File: src/rtl/mult_seq_param.sv
// Sequential shift-and-add multiplier, unsigned or two's-complement via sign/magnitude.
// Latency k+2 clocks from accepted start (k = highest set bit index of |multiplier| plus 1).
module mult_seq_param #(
    parameter int DW        = 8,
    parameter int SIGNED_EN = 1
) (
    input  logic              i_clk,
    input  logic              i_rst,
    input  logic              i_start,
    input  logic              i_signed,
    input  logic [DW-1:0]     i_multiplicand,
    input  logic [DW-1:0]     i_multiplier,
    output logic [2*DW-1:0]   o_product,
    output logic              o_ready,
    output logic              o_done
);

    typedef enum logic [1:0] {IDLE, RUN, FIX, DONE} state_t;

    state_t              r_state;
    state_t              w_next;
    logic [2*DW-1:0]     r_mcand;
    logic [DW-1:0]       r_mplier;
    logic [2*DW-1:0]     r_acc;
    logic                r_sign;
    logic [2*DW-1:0]     r_product;
    logic                r_done;

    logic                w_sgn_mode;
    logic                w_accept;
    logic [DW-1:0]       w_mcand_mag;
    logic [DW-1:0]       w_mplier_mag;

    assign w_sgn_mode   = (SIGNED_EN != 0) && i_signed;
    assign w_accept     = o_ready && i_start;
    // -(-2^(DW-1)) wraps to 2^(DW-1), which is exactly the unsigned magnitude we want
    assign w_mcand_mag  = (w_sgn_mode && i_multiplicand[DW-1]) ? -i_multiplicand : i_multiplicand;
    assign w_mplier_mag = (w_sgn_mode && i_multiplier[DW-1])   ? -i_multiplier   : i_multiplier;

    always_ff @(posedge i_clk) begin
        if (!i_rst) begin
            r_state <= IDLE;
        end else begin
            r_state <= w_next;
        end
    end

    always_comb begin
        w_next = r_state;
        case (r_state)
            IDLE, DONE: if (i_start) w_next = RUN;
            RUN:        if (r_mplier == '0) w_next = FIX;
            FIX:        w_next = DONE;
            default:    w_next = IDLE;
        endcase
    end

    always_comb begin
        o_ready   = (r_state == IDLE) || (r_state == DONE);
        o_done    = r_done;
        o_product = r_product;
    end

    always_ff @(posedge i_clk) begin
        if (!i_rst) begin
            r_mcand   <= '0;
            r_mplier  <= '0;
            r_acc     <= '0;
            r_sign    <= 1'b0;
            r_product <= '0;
            r_done    <= 1'b0;
        end else begin
            r_done <= (r_state == FIX);
            if (w_accept) begin
                r_mcand  <= {{DW{1'b0}}, w_mcand_mag};
                r_mplier <= w_mplier_mag;
                r_acc    <= '0;
                r_sign   <= w_sgn_mode && (i_multiplicand[DW-1] ^ i_multiplier[DW-1]);
            end else if ((r_state == RUN) && (r_mplier != '0)) begin
                if (r_mplier[0]) begin
                    r_acc <= r_acc + r_mcand;
                end
                r_mcand  <= r_mcand << 1;
                r_mplier <= r_mplier >> 1;
            end
            // Negating a zero accumulator yields zero, so -0 never appears
            if (r_state == FIX) begin
                r_product <= r_sign ? -r_acc : r_acc;
            end
        end
    end

endmodule

File: config.mk
export PLATFORM = ihp-sg13g2
export DESIGN_NAME = mult_seq_param
export DESIGN_NICKNAME = d
export VERILOG_FILES = /design/src/rtl/mult_seq_param.sv
export SDC_FILE = /design/constraint.sdc
export NUM_CORES = 1
export LEC_CHECK = 0
export BUFFER_PORTS_ARGS = -buffer_cell sg13g2_buf_2
export CORE_AREA = 22 22 143 146
export DETAILED_ROUTE_END_ITERATION = 7
export DIE_AREA = 0 0 165 168
export HOLD_SLACK_MARGIN = 0.06
export PLACE_DENSITY = 0.69
export SYNTH_ARGS = -nofsm -noshare
export SYNTH_HDL_FRONTEND = slang
export SYNTH_SLANG_ARGS = --single-unit
File: constraint.sdc
create_clock -name i_clk -period 1.8 [get_ports i_clk]
set_input_delay 0.27 -clock i_clk [delete_from_list [all_inputs] [get_ports i_clk]]
set_output_delay 0.27 -clock i_clk [all_outputs]
set_load 0.02 [all_outputs]
Word level (Yosys, flattened, before mapping)
Index checks and enable logic that the tools add are counted.

Register bits after elaboration: 60. Bits in latches: 0. Bits in writable memories: 0. Memory bits (read-only): 0. Output and inout bits: 18. Memories: 0.

Add/subtract/negate cells: 4. Multiply operators: 0. Divide/modulo/power cells: 0. Order comparisons: 0. Equality and inequality tests: 5. Shift operators: 0. Multiplexer cells: 10. Bitwise gates (word level): 2. Reduce and logical (&&, ||, !) cells: 14.

Operators with widths (count): $mux W8 (6); $add A16 B16 Y16 (1); $mux W16 (1); $neg A16 Y16 (1); $neg A8 Y8 (2); $logic_not A8 Y1 (1); $reduce_bool A8 Y1 (1); $pmux W2 S3 (1); $logic_and A1 B1 Y1 (5); $eq A2 B2 Y1 const B (2); $mux W2 (2); $ne A2 B2 Y1 const B (2); $reduce_and A2 Y1 (2); $reduce_or A2 Y1 (2); $eq A2 B1 Y1 const B (1); $logic_not A2 Y1 (1); $reduce_bool A2 Y1 (1); $logic_or A1 B1 Y1 (1); $not A1 Y1 (1); $xor A1 B1 Y1 (1).

Longest topological paths before layout
Gate-level depths: netlist (run 1).

Word-level depth: 4. Mapped depth: 12. Mapped depth without buffers: 10.

Worst setup path after synthesis (run 1)
Ideal clock, no wire load.

Path type: register to register. Start point: register r_acc[4]. End point: register r_acc[14]. Data arrival time: 1.454 ns. Data required time: 1.676 ns. Setup slack: 0.222 ns. Stages on the path, launching flop included: 12. Clock period less this slack: 1.578 ns. Path through: dfrbpq_1 > buf_8 > and2_1 > a221oi_1 > a21o_1 > o21ai_1 > nor4_1 > or3_1 > a221oi_1 > or3_2 > a21o_1 > a21oi_2.

Word-level cells in the longest chain between the ends: 1.

Ends and longest elaborated chain: start, declared (line 24) `logic [2*DW-1:0] r_acc;`; start signal, assigned (line 81) `r_acc <= r_acc + r_mcand;`; $add A16 B16 Y16 (line 81).

Every way passes these cells. A chain may end at the register's enable or synchronous reset.

Final worst setup path (run 1)
Start point: register r_acc[1]. End point: register r_acc[13].

The elaborated chain is that of the path after synthesis.

==> results of run 1 <==
==> worst max-delay path by stage <==
stage / endpoint / slack [ns] / depth (start not counted)
global placement: r_acc[14]$_SDFFE_PP0P_ / 0.14 / 10
detailed placement: r_acc[14]$_SDFFE_PP0P_ / 0.06 / 10
finish: r_acc[13]$_SDFFE_PP0P_ / 0.07 / 10
floorplan: r_acc[14]$_SDFFE_PP0P_ / 0.22 / 11
global route: r_acc[13]$_SDFFE_PP0P_ / -0.04 / 10
CTS: r_acc[14]$_SDFFE_PP0P_ / 0.05 / 10
==> registers in the layout, summed over array words and instances, names as in the netlist <==
| register | count |
|---|---|
| o_done | 1 |
| r_state | 2 |
| r_mcand | 16 |
| r_sign | 1 |
| r_mplier | 8 |
| r_acc | 16 |
| o_product | 16 |
==> cells by family (layout without fill, tap and decap cells) <==
kind of cell | count (synthesis) | after routing | synth area share, %
buffers and inverters | 58 | 116 | 7.29
multiplexers | 1 | 1 | 0.254
other | 1 | 60 | 0.102
XOR/XNOR | 49 | 49 | 9.95
flip-flops | 60 | 60 | 41.1
AO/OA/AOI/OAI | 115 | 115 | 15.8
AND/OR/NAND/NOR | 219 | 219 | 25.5
==> critical path, stage by stage, from the launching register on <==
cell and delay, ns:
dfrbpq_2 0.22, a22oi_1 0.11, or2_2 0.17, a21o_1 0.13, o21ai_1 0.21, nor4_2 0.11, nor3_1 0.16, o21ai_1 0.11
and3_1 0.11, nor3_1 0.12, mux2_1 0.18
==> power breakdown <==
group          total [mW]  switching [mW]  internal [mW]
Sequential           1.92          0.0402           1.88
Combinational       0.337           0.222          0.114
Clock                1.06           0.384          0.675
==> per-stage QoR <==
step	area, µm²	util, %
3_3_place_gp	7760	53.2
3_5_place_dp	7760	53.2
6_report	8240	56.5
2_1_floorplan	7580	-
4_1_cts	8170	56.1
5_1_grt	8240	56.5
==> Yosys cell counts <==
cell type | n | area [µm²]
buf_2 | 3 | 27.2
nor2b_1 | 7 | 63.5
nand4_1 | 1 | 10.9
and2_1 | 13 | 118
buf_4 | 4 | 58.1
inv_1 | 18 | 98.0
xnor2_1 | 32 | 464
nand3b_1 | 3 | 38.1
o21ai_1 | 33 | 299
and3_1 | 3 | 38.1
nor4_1 | 9 | 98.0
dfrbpq_1 | 60 | 2940
nor3_1 | 14 | 127
buf_8 | 6 | 142
or3_1 | 6 | 76.2
mux2_1 | 1 | 18.1
a22oi_1 | 10 | 108
a221oi_1 | 5 | 72.6
tiehi | 1 | 7.26
nand3_1 | 16 | 145
or2_1 | 6 | 54.4
a21oi_1 | 57 | 517
or4_1 | 1 | 14.5
or3_2 | 1 | 14.5
a21oi_2 | 1 | 14.5
nand2b_1 | 5 | 45.4
nor2_1 | 67 | 486
buf_1 | 27 | 196
nand2_1 | 65 | 472
or2_2 | 2 | 21.8
xor2_1 | 17 | 247
a21o_1 | 9 | 114
==> final cells by class <==
class | count | area (µm²) | share of cell area, %
clock inverters | 4 | 21.8 | 0.264
repair buffers | 77 | 633 | 7.69
inverters | 18 | 98.0 | 1.19
tie cells | 60 | 435 | 5.29
multi-input cells | 384 | 3710 | 45.0
clock buffers | 17 | 392 | 4.76
flip-flops and latches | 60 | 2950 | 35.8
==> what timing repair did <==
action | 4_1_cts | 5_1_grt
setup endpoints to repair | 0 | 3
setup buffers | 0 | 4
gates resized for setup | 0 | 9
==> routing by layer <==
metal | global-route usage (%) | vias to the layer above
Metal5 | 0 | -
Metal4 | 0 | 0
Metal3 | 9.29 | 92
Metal2 | 18.0 | 1540
Metal1 | - | 1898
==> out/metrics.yaml, run 1 <==
grtUsageTotal_pct: 6.58
synth_area_um2: 7150
routed_wire_length_per_instance_um: 20.7
largest_net_degree_at_the_start_of_global_routing: 17
fanout_violations: 1
yosys_warnings: 1
filler_cell_count_in_the_final_layout: 847
rows: 32
drc_errors: 0
initial_cell_density_of_the_core_pct: 49.0
grt_pass1_vias: 3451
clkTransAtPathRegs_ns: 0.03
endpoint_of_the_worst_hold_path: "r_mcand[0]$_SDFFE_PN0P_"
rsz0062_at_grt: "yes"
cts.htree.levels: 4
finalCriticalPeriod_ns: 1.73
clock.fmax_mhz: 578
detail_route.wirelength_mm: 12.8
dp_slack_ns: 0.0632
crit_path_end_kind: "register"
start_kind: "register"
netlist_instances: 503
cap_viol_max_count: 0
fp.dieH_um: 168
place_inst: 595
timing_worst_slew_pin_value_ns: 0.394
post_route_cells_drive_above_1_share_pct: 11.0
clock_sink_total: 60
commonest_cells_after_routing_fill_and_taps_aside: "67 x nor2_1, 65 x nand2_1, 60 x tiehi, 57 x a21oi_1, 54 x dfrbpq_1"
grt_antenna_before_repair: 0
clock-root-buffer: "buf_4"
cts_tree: "built"
worst_reg_to_reg_path_cell_count: 10
wl_metal2_mm: 7.28
r2r_start: "r_acc[1]$_SDFFE_PP0P_"
metal4WireLength_um: 583
critPathLaunch: "r_acc[1]$_SDFFE_PP0P_"
ctsHoldBuffers: 0
reg2reg_slack_ns: 0.07
placeableCoreArea_um2: 14600
well_tap_count: 0
drt_iter0_markers: 243
setup-tns-final_ns: 0
worst_slack_ns: 0.0700
ir_drop_mv: 8.81
setup_viol: 0
area_growth_from_synthesis_to_layout_pct: 15.3
hpwl_mm: 10.1
status: "complete, but fails checks"
die_x_um: 165
maxUsedRoutingLayer: "Metal4"
worstHoldPathCells: 3
hold_viol_final: 0
io_pins: 38
clock_latency_ns: 0.33
hold_start: "i_multiplicand[0]"
post-layout-total-power_mw: 3.32
cp.arrival_ns: 1.94
die_area_um2: 27700
number_of_max_slew_violations_in_the_final_report: 0
yosys_register_bits: 60
via_count: 3530
failing_checks: "max-fanout violations"
detail-route-antenna-nets: 0
drt_first_pass_iters: 4
gr-total-overflow: 0
r2r-end: "r_acc[13]$_SDFFE_PP0P_"
num_antenna_cells: 0
crit_fanout: 6
critical_path_required_ns: 2.01
routed_via_density: 5.69
total_leakage_power_nw: 425
timing_worst_setup_path_type: "register to register"
fin_nets: 638
port_buffers: 37
fin_worst_hold_slack_ns: 0.138
post-route-period-util_pct: 96.1
layout.cells.most_common: "nor2_1"
clock_buffer_count_from_cts: 17
clock-skew-final_ns: 0.00323
synth-seq-area-share_pct: 41.1
syn_avg_cell_area_um2: 14.2
hold_class: "input port to register"
metal3WireLength_mm: 4.97
post_synth_num_cell_types: 32
grt_first_pass_wirelength_mm: 20.7
cts-root-to-sink-buffers: 2
power_density_nw_per_um2: 403
gpl.final_weighted_congestion: 0.506
slew-limit-headroom_pct: 84.3
layout.cells.non_filler: 620
Power figures use the tool's default switching activity.
==> inputs of run 2 (changes only) <==
--- a/config.mk
+++ b/config.mk
@@ -15,2 +15,3 @@
 export SYNTH_HDL_FRONTEND = slang
 export SYNTH_SLANG_ARGS = --single-unit
+export TNS_END_PERCENT = 1
==> constraint.sdc (replaced) <==
create_clock -name i_clk -period 1.8 [get_ports i_clk]
set_input_delay 0.09 -clock i_clk [delete_from_list [all_inputs] [get_ports i_clk]]
set_output_delay 0.09 -clock i_clk [all_outputs]
set_load 0.02 [all_outputs]
==> out/metrics.yaml, run 2 (synthesis results as in run 1) <==
routed_via_density: 5.62  # -1.2%
dp_slack_ns: 0.0632  # unchanged
failing_checks: "max-fanout violations"
start_kind: "register"
filler_cell_count_in_the_final_layout: 819  # -3.3%
clock_latency_ns: 0.33  # about the same
timing_worst_setup_path_type: "register to register"
clock-root-buffer: "buf_4"
clock-skew-final_ns: 0.00308  # -0.000148 ns
number_of_max_slew_violations_in_the_final_report: 0  # unchanged
hold_class: "input port to register"
placed_cell_area_um2: 7760  # unchanged
drt_iter0_markers: 239  # -1.6%
cts-root-to-sink-buffers: 2  # unchanged
fp.dieH_um: 168  # unchanged
hpwl_mm: 10.1  # unchanged
fin_nets: 653  # +2.4%
layout.cells.most_common: "nor2_1"
grt_antenna_before_repair: 0  # unchanged
rows: 32  # unchanged
post-route-period-util_pct: 96.9  # +0.75 points
sequential_cell_area_um2: 2950  # unchanged
cp.arrival_ns: 1.95  # about the same
power_density_nw_per_um2: 393  # -2.4%
drc_errors: 0  # unchanged
cells_along_the_critical_path: "a22oi_1 > or2_2 > a21o_1 > o21ai_1 > nor4_2 > or3_1 > a221oi_1 > or3_2 > nand3_1 > a21oi_2"
cts.htree.levels: 4  # unchanged
routed_wire_length_per_instance_um: 20.5  # -0.75%
crit_path_end_kind: "register"
setup_viol: 0  # unchanged
worst_path_max_delay_cell: "dfrbpq_2"
die_x_um: 165  # unchanged
fanout_violations: 1  # unchanged
multi_input_comb_area_um2: 3710  # unchanged
crit_fanout: 6  # unchanged
die_area_um2: 27700  # unchanged
finalCriticalPeriod_ns: 1.74  # +0.0135 ns
gr-total-overflow: 0  # unchanged
critical_path_s_top_delay_family: "simple AND/OR/NAND/NOR gates"
ir_drop_mv: 6.93  # -21%
final_design_area_no_fill_um2: 8500  # +3.2%
rsz0062_at_grt: "yes"
critical_path_required_ns: 2.00  # about the same
grtUsageTotal_pct: 6.68  # +0.10 points
detail_route.wirelength_mm: 13.0  # +1.7%
timing_worst_slew_pin_value_ns: 0.389  # -0.00461 ns
grt_pass1_vias: 3490  # +1.1%
largest_net_degree_at_the_start_of_global_routing: 17  # unchanged
port_buffers: 37  # unchanged
post_route_cells_drive_above_1_share_pct: 10.7  # -0.26 points
critical_path_buf_inv_count: 0  # unchanged
total_leakage_power_nw: 417  # -1.9%
drt_first_pass_iters: 4  # unchanged
commonest_cells_after_routing_fill_and_taps_aside: "67 x nor2_1, 65 x nand2_1, 60 x tiehi, 57 x a21oi_1, 54 x dfrbpq_1"
worst_slack_ns: 0.0565  # -0.0135 ns
hold_viol_final: 0  # unchanged
crit_path_max_incr_delay_ns: 0.22  # about the same
cap_viol_max_count: 0  # unchanged
gpl.final_weighted_congestion: 0.506  # unchanged
status: "complete, but fails checks"
num_antenna_cells: 0  # unchanged
slew-limit-headroom_pct: 84.5  # +0.18 points
cts_tree: "built"
clkTransAtPathRegs_ns: 0.03  # about the same
placeableCoreArea_um2: 14600  # unchanged
grt_first_pass_wirelength_mm: 21.1  # +1.6%
well_tap_count: 0  # unchanged
io_pins: 38  # unchanged
detail-route-antenna-nets: 0  # unchanged
via_count: 3571  # +1.2%
area_growth_from_synthesis_to_layout_pct: 19.0
initial_cell_density_of_the_core_pct: 49.0  # unchanged
clock_buffer_count_from_cts: 17  # unchanged
clock.fmax_mhz: 574  # -0.78%
clock_sink_total: 60  # unchanged
## run 2: path summary, 6_finish.rpt
check / cells after the start / to / slack (ns) / startpoint
worst max-delay path: 10 / r_acc[14]$_SDFFE_PP0P_ / 0.06 / r_acc[1]$_SDFFE_PP0P_
worst min-delay path: 4 / r_mplier[1]$_SDFFE_PN0P_ / 0.08 / i_multiplier[1]
worst max register to register: 10 / r_acc[14]$_SDFFE_PP0P_ / 0.06 / r_acc[1]$_SDFFE_PP0P_
worst min register to register: 2 / o_product[8]$_SDFFE_PN0P_ / 0.29 / o_product[8]$_SDFFE_PN0P_
## run 2: layout make-up
cell class	instances	area share, %
clock buffer	17	4.61
clock inverter	4	0.256
inverter	18	1.15
multi-input combinational	384	43.6
sequential	60	34.7
tie	60	5.12
timing repair buffer	92	10.5
## run 2: worst reg2reg max path: cells and delay by family, from the launching register on
kind            cells  stage delay, ns
flops               1            0.22
simple gates        5            0.71
compound gates      5            0.69
## run 2: metal layers
layer	part of all wire (%)	global-route usage [%]	wire length, µm
Metal2	57	18.4	7420
Metal3	38	9.30	4960
Metal4	5.1	0	664
Metal5	0	0	0
## run 2: through the flow
| stage | power [mW] | utilization, % | setup TNS [ns] | instances | hold slack, ns |
|---|---|---|---|---|---|
| after floorplan | 2.17 | - | 0 | 562 | 0.196 |
| after global placement | 2.26 | 53.2 | 0 | 595 | 0.285 |
| after detailed placement | 2.27 | 53.2 | 0 | 595 | 0.287 |
| after CTS | 3.36 | 58.0 | 0 | 633 | 0.0656 |
| after global routing | 3.48 | 58.3 | -0.116 | 635 | 0.0679 |
| final | 3.34 | 58.3 | 0 | 635 | 0.0848 |
## run 2: where the power goes
group          internal [mW]  switching [mW]  total (mW)
registers               1.88          0.0405        1.92
logic                  0.136           0.226       0.362
clock network          0.674           0.384        1.06
total                   2.69           0.650        3.34
## run 2: what timing repair did
| action | CTS | global route |
|---|---|---|
| endpoints found under the setup margin | 0 | 3 |
| setup buffers | 0 | 2 |
| hold buffers | 17 | 0 |
| hold endpoints to repair | 19 | 0 |
| resized for setup | 0 | 9 |
==> inputs of run 3 (changes only) <==
Clock period 1.8 ns to 2.2 ns, I/O delays scaled along.
==> out/metrics.yaml, run 3 (synthesis results as in run 1) <==
fanout_violations: 1  # unchanged
grt_pass1_vias: 3433  # -1.6%
cap_viol_max_count: 0  # unchanged
well_tap_count: 0  # unchanged
cts-root-to-sink-buffers: 2  # unchanged
crit_fanout: 7  # +1
drt_iter0_markers: 150  # -37%
die_area_um2: 27700  # unchanged
critical_path_required_ns: 2.42  # +0.42 ns
crit_path_end_kind: "register"
worst_path_max_delay_cell: "dfrbpq_1"
filler_cell_count_in_the_final_layout: 801  # -2.2%
clock_buffer_count_from_cts: 17  # unchanged
commonest_cells_after_routing_fill_and_taps_aside: "67 x nor2_1, 65 x nand2_1, 60 x dfrbpq_1, 60 x tiehi, 57 x a21oi_1"
final_design_area_no_fill_um2: 8330  # -2.0%
placed_cell_area_um2: 7650  # -1.3%
layout.cells.most_common: "nor2_1"
total_switching_power_uw: 529  # -19%
dp_slack_ns: 0.479  # +0.416 ns
worstSetupEndpoint: "r_acc[13]$_SDFFE_PP0P_"
ir_drop_mv: 15.7  # +130%
hold_viol_final: 0  # unchanged
worstSetupPathDepth: 10  # unchanged
cts_tree: "built"
sequential_cell_area_um2: 2940  # -0.37%
grt_first_pass_wirelength_mm: 20.6  # -2.4%
drt_first_pass_iters: 4  # unchanged
die_x_um: 165  # unchanged
critPathLaunch: "r_acc[0]$_SDFFE_PP0P_"
reg2reg_slack_ns: 0.46  # +0.40 ns
io_pins: 38  # unchanged
via_count: 3504  # -1.9%
place_inst: 582  # -2.2%
setup_viol: 0  # unchanged
power_density_nw_per_um2: 327  # -17%
detail-route-antenna-nets: 0  # unchanged
gr-total-overflow: 0  # unchanged
slew-limit-headroom_pct: 86.8  # +2.3 points
power_frac_seq_pct: 57.7  # +0.2 points
critical_path_buf_inv_count: 0  # unchanged
drc_errors: 0  # unchanged
maxUsedRoutingLayer: "Metal4"
rows: 32  # unchanged
grt_antenna_before_repair: 0  # unchanged
metal4WireLength_um: 359  # -46%
worst_slack_ns: 0.456  # +0.400 ns
multi_input_comb_area_um2: 3680  # -0.78%
clock-root-buffer: "buf_4"
start_kind: "register"
routed_via_density: 5.66  # +0.66%
post_route_cells_drive_above_1_share_pct: 9.37  # -1.3 points
grtUsageTotal_pct: 6.50  # -0.19 points
number_of_max_slew_violations_in_the_final_report: 0  # unchanged
initial_cell_density_of_the_core_pct: 49.0  # unchanged
worst_reg_to_reg_path_cell_count: 10  # unchanged
clock_sink_total: 60  # unchanged
hold_class: "input port to register"
layout.cells.non_filler: 619  # -2.5%
clock_latency_ns: 0.33  # about the same
cell_repeated_most_along_the_worst_path: "nor3_1"
placeableCoreArea_um2: 14600  # unchanged
finalCriticalPeriod_ns: 1.74  # +0.000246 ns
detail_route.wirelength_mm: 12.7  # -2.8%
fin_nets: 637  # -2.5%
clock.fmax_mhz: 573  # about the same
share_comb_of_total_power_pct: 10.4  # -0.4 points
timing_worst_setup_path_type: "register to register"
hpwl_mm: 9.91  # -2.1%
port_buffers: 37  # unchanged
clock-skew-final_ns: 0.00452  # +0.00143 ns
fp.dieH_um: 168  # unchanged
timing_worst_slew_pin_value_ns: 0.331  # -0.0581 ns
relative_contribution_of_the_clock_network_to_total_power_pct: 31.9  # +0.2 points
status: "complete, but fails checks"
crit_path_max_incr_delay_ns: 0.25  # +0.03 ns
gpl.final_weighted_congestion: 0.507  # +0.20%
post-route-period-util_pct: 79.3  # -18 points
failing_checks: "max-fanout violations"
num_antenna_cells: 0  # unchanged
total_leakage_power_nw: 431  # +3.4%
setup-tns-final_ns: 0  # unchanged
cells_along_the_critical_path: "a22oi_1 > or2_2 > a21o_1 > o21ai_1 > nor4_1 > nor3_1 > nand2_1 > and3_1 > nor3_1 > mux2_1"
area_growth_from_synthesis_to_layout_pct: 16.6
cp.arrival_ns: 1.96  # about the same
routed_wire_length_per_instance_um: 20.5  # -0.29%
metal3WireLength_mm: 4.79  # -3.3%
wl_metal2_mm: 7.53  # +1.4%
largest_net_degree_at_the_start_of_global_routing: 17  # unchanged
switching_share_pct: 19.4  # about the same
cts.htree.levels: 4  # unchanged
r2r_start: "r_acc[0]$_SDFFE_PP0P_"
clkTransAtPathRegs_ns: 0.03  # about the same
r2r-end: "r_acc[13]$_SDFFE_PP0P_"
rsz0062_at_grt: "no"
cell_internal_pwr_mw: 2.19  # -19%
critical_path_s_top_delay_family: "simple AND/OR/NAND/NOR gates"
[run 3: cell count changes in the layout (fill, tap and decap cells not counted), moves of 2 or more]
cell      previous run  this run
dfrbpq_2             6         0
nor4_2               2         0
buf_1               37        23
nor4_1               7         9
dfrbpq_1            54        60
[run 3: worst register-to-register path: cells and delay by family (launching register included)]
kind	cells	stage delay (ns)
AND/OR/NAND/NOR	6	0.78
AO/OA/AOI/OAI	3	0.42
flip-flops	1	0.25
multiplexers	1	0.18
[run 3: power by group through the flow]
stage / Clock [mW] / Combinational, mW / Sequential (mW)
after floorplan: 0 / 0.204 / 1.57
after global placement: 0 / 0.258 / 1.58
after detailed placement: 0 / 0.264 / 1.59
after CTS: 0.889 / 0.282 / 1.57
after global routing: 0.930 / 0.321 / 1.58
final: 0.869 / 0.283 / 1.57
[run 3: stage by stage]
stage	hold WS (ns)	power, mW	util (%)
final	0.0880	2.72	57.2
after global routing	0.0831	2.83	57.2
after CTS	0.0709	2.74	57.2
after detailed placement	0.291	1.85	52.5
after global placement	0.284	1.84	52.5
after floorplan	0.216	1.77	-
[run 3: final cells by class]
cell class                      instances  area share [%]
Clock inverter                          4           0.261
Sequential cell                        60            35.3
Inverter                               18            1.18
Multi-Input combinational cell        384            44.2
Tie cell                               60            5.23
Timing Repair Buffer                   76            9.17
Clock buffer                           17            4.70
[run 3: worst min-delay path by stage]
stage,start,endpoint,cells past startpoint,slack [ns]
2_1_floorplan,i_multiplicand[0],r_mcand[0]$_SDFFE_PN0P_,2,0.22
3_5_place_dp,o_product[8]$_SDFFE_PN0P_,o_product[8]$_SDFFE_PN0P_,2,0.29
6_report,i_multiplier[1],r_mplier[1]$_SDFFE_PN0P_,4,0.09
5_1_grt,i_multiplier[1],r_mplier[1]$_SDFFE_PN0P_,4,0.08
4_1_cts,i_multiplier[1],r_mplier[1]$_SDFFE_PN0P_,4,0.07
3_3_place_gp,o_product[8]$_SDFFE_PN0P_,o_product[8]$_SDFFE_PN0P_,2,0.28
[run 3: what timing repair did]
item | in CTS | in global routing
resized for setup | 0 | 0
setup buffers | 0 | 0
hold endpoints to repair | 18 | 0
hold buffers | 16 | 0
[run 3: routing by layer]
metal	global-route usage, %	vias up
Metal1	-	1897
Metal2	18.0	1519
Metal3	8.87	88
Metal4	0.0651	0
Metal5	0	-
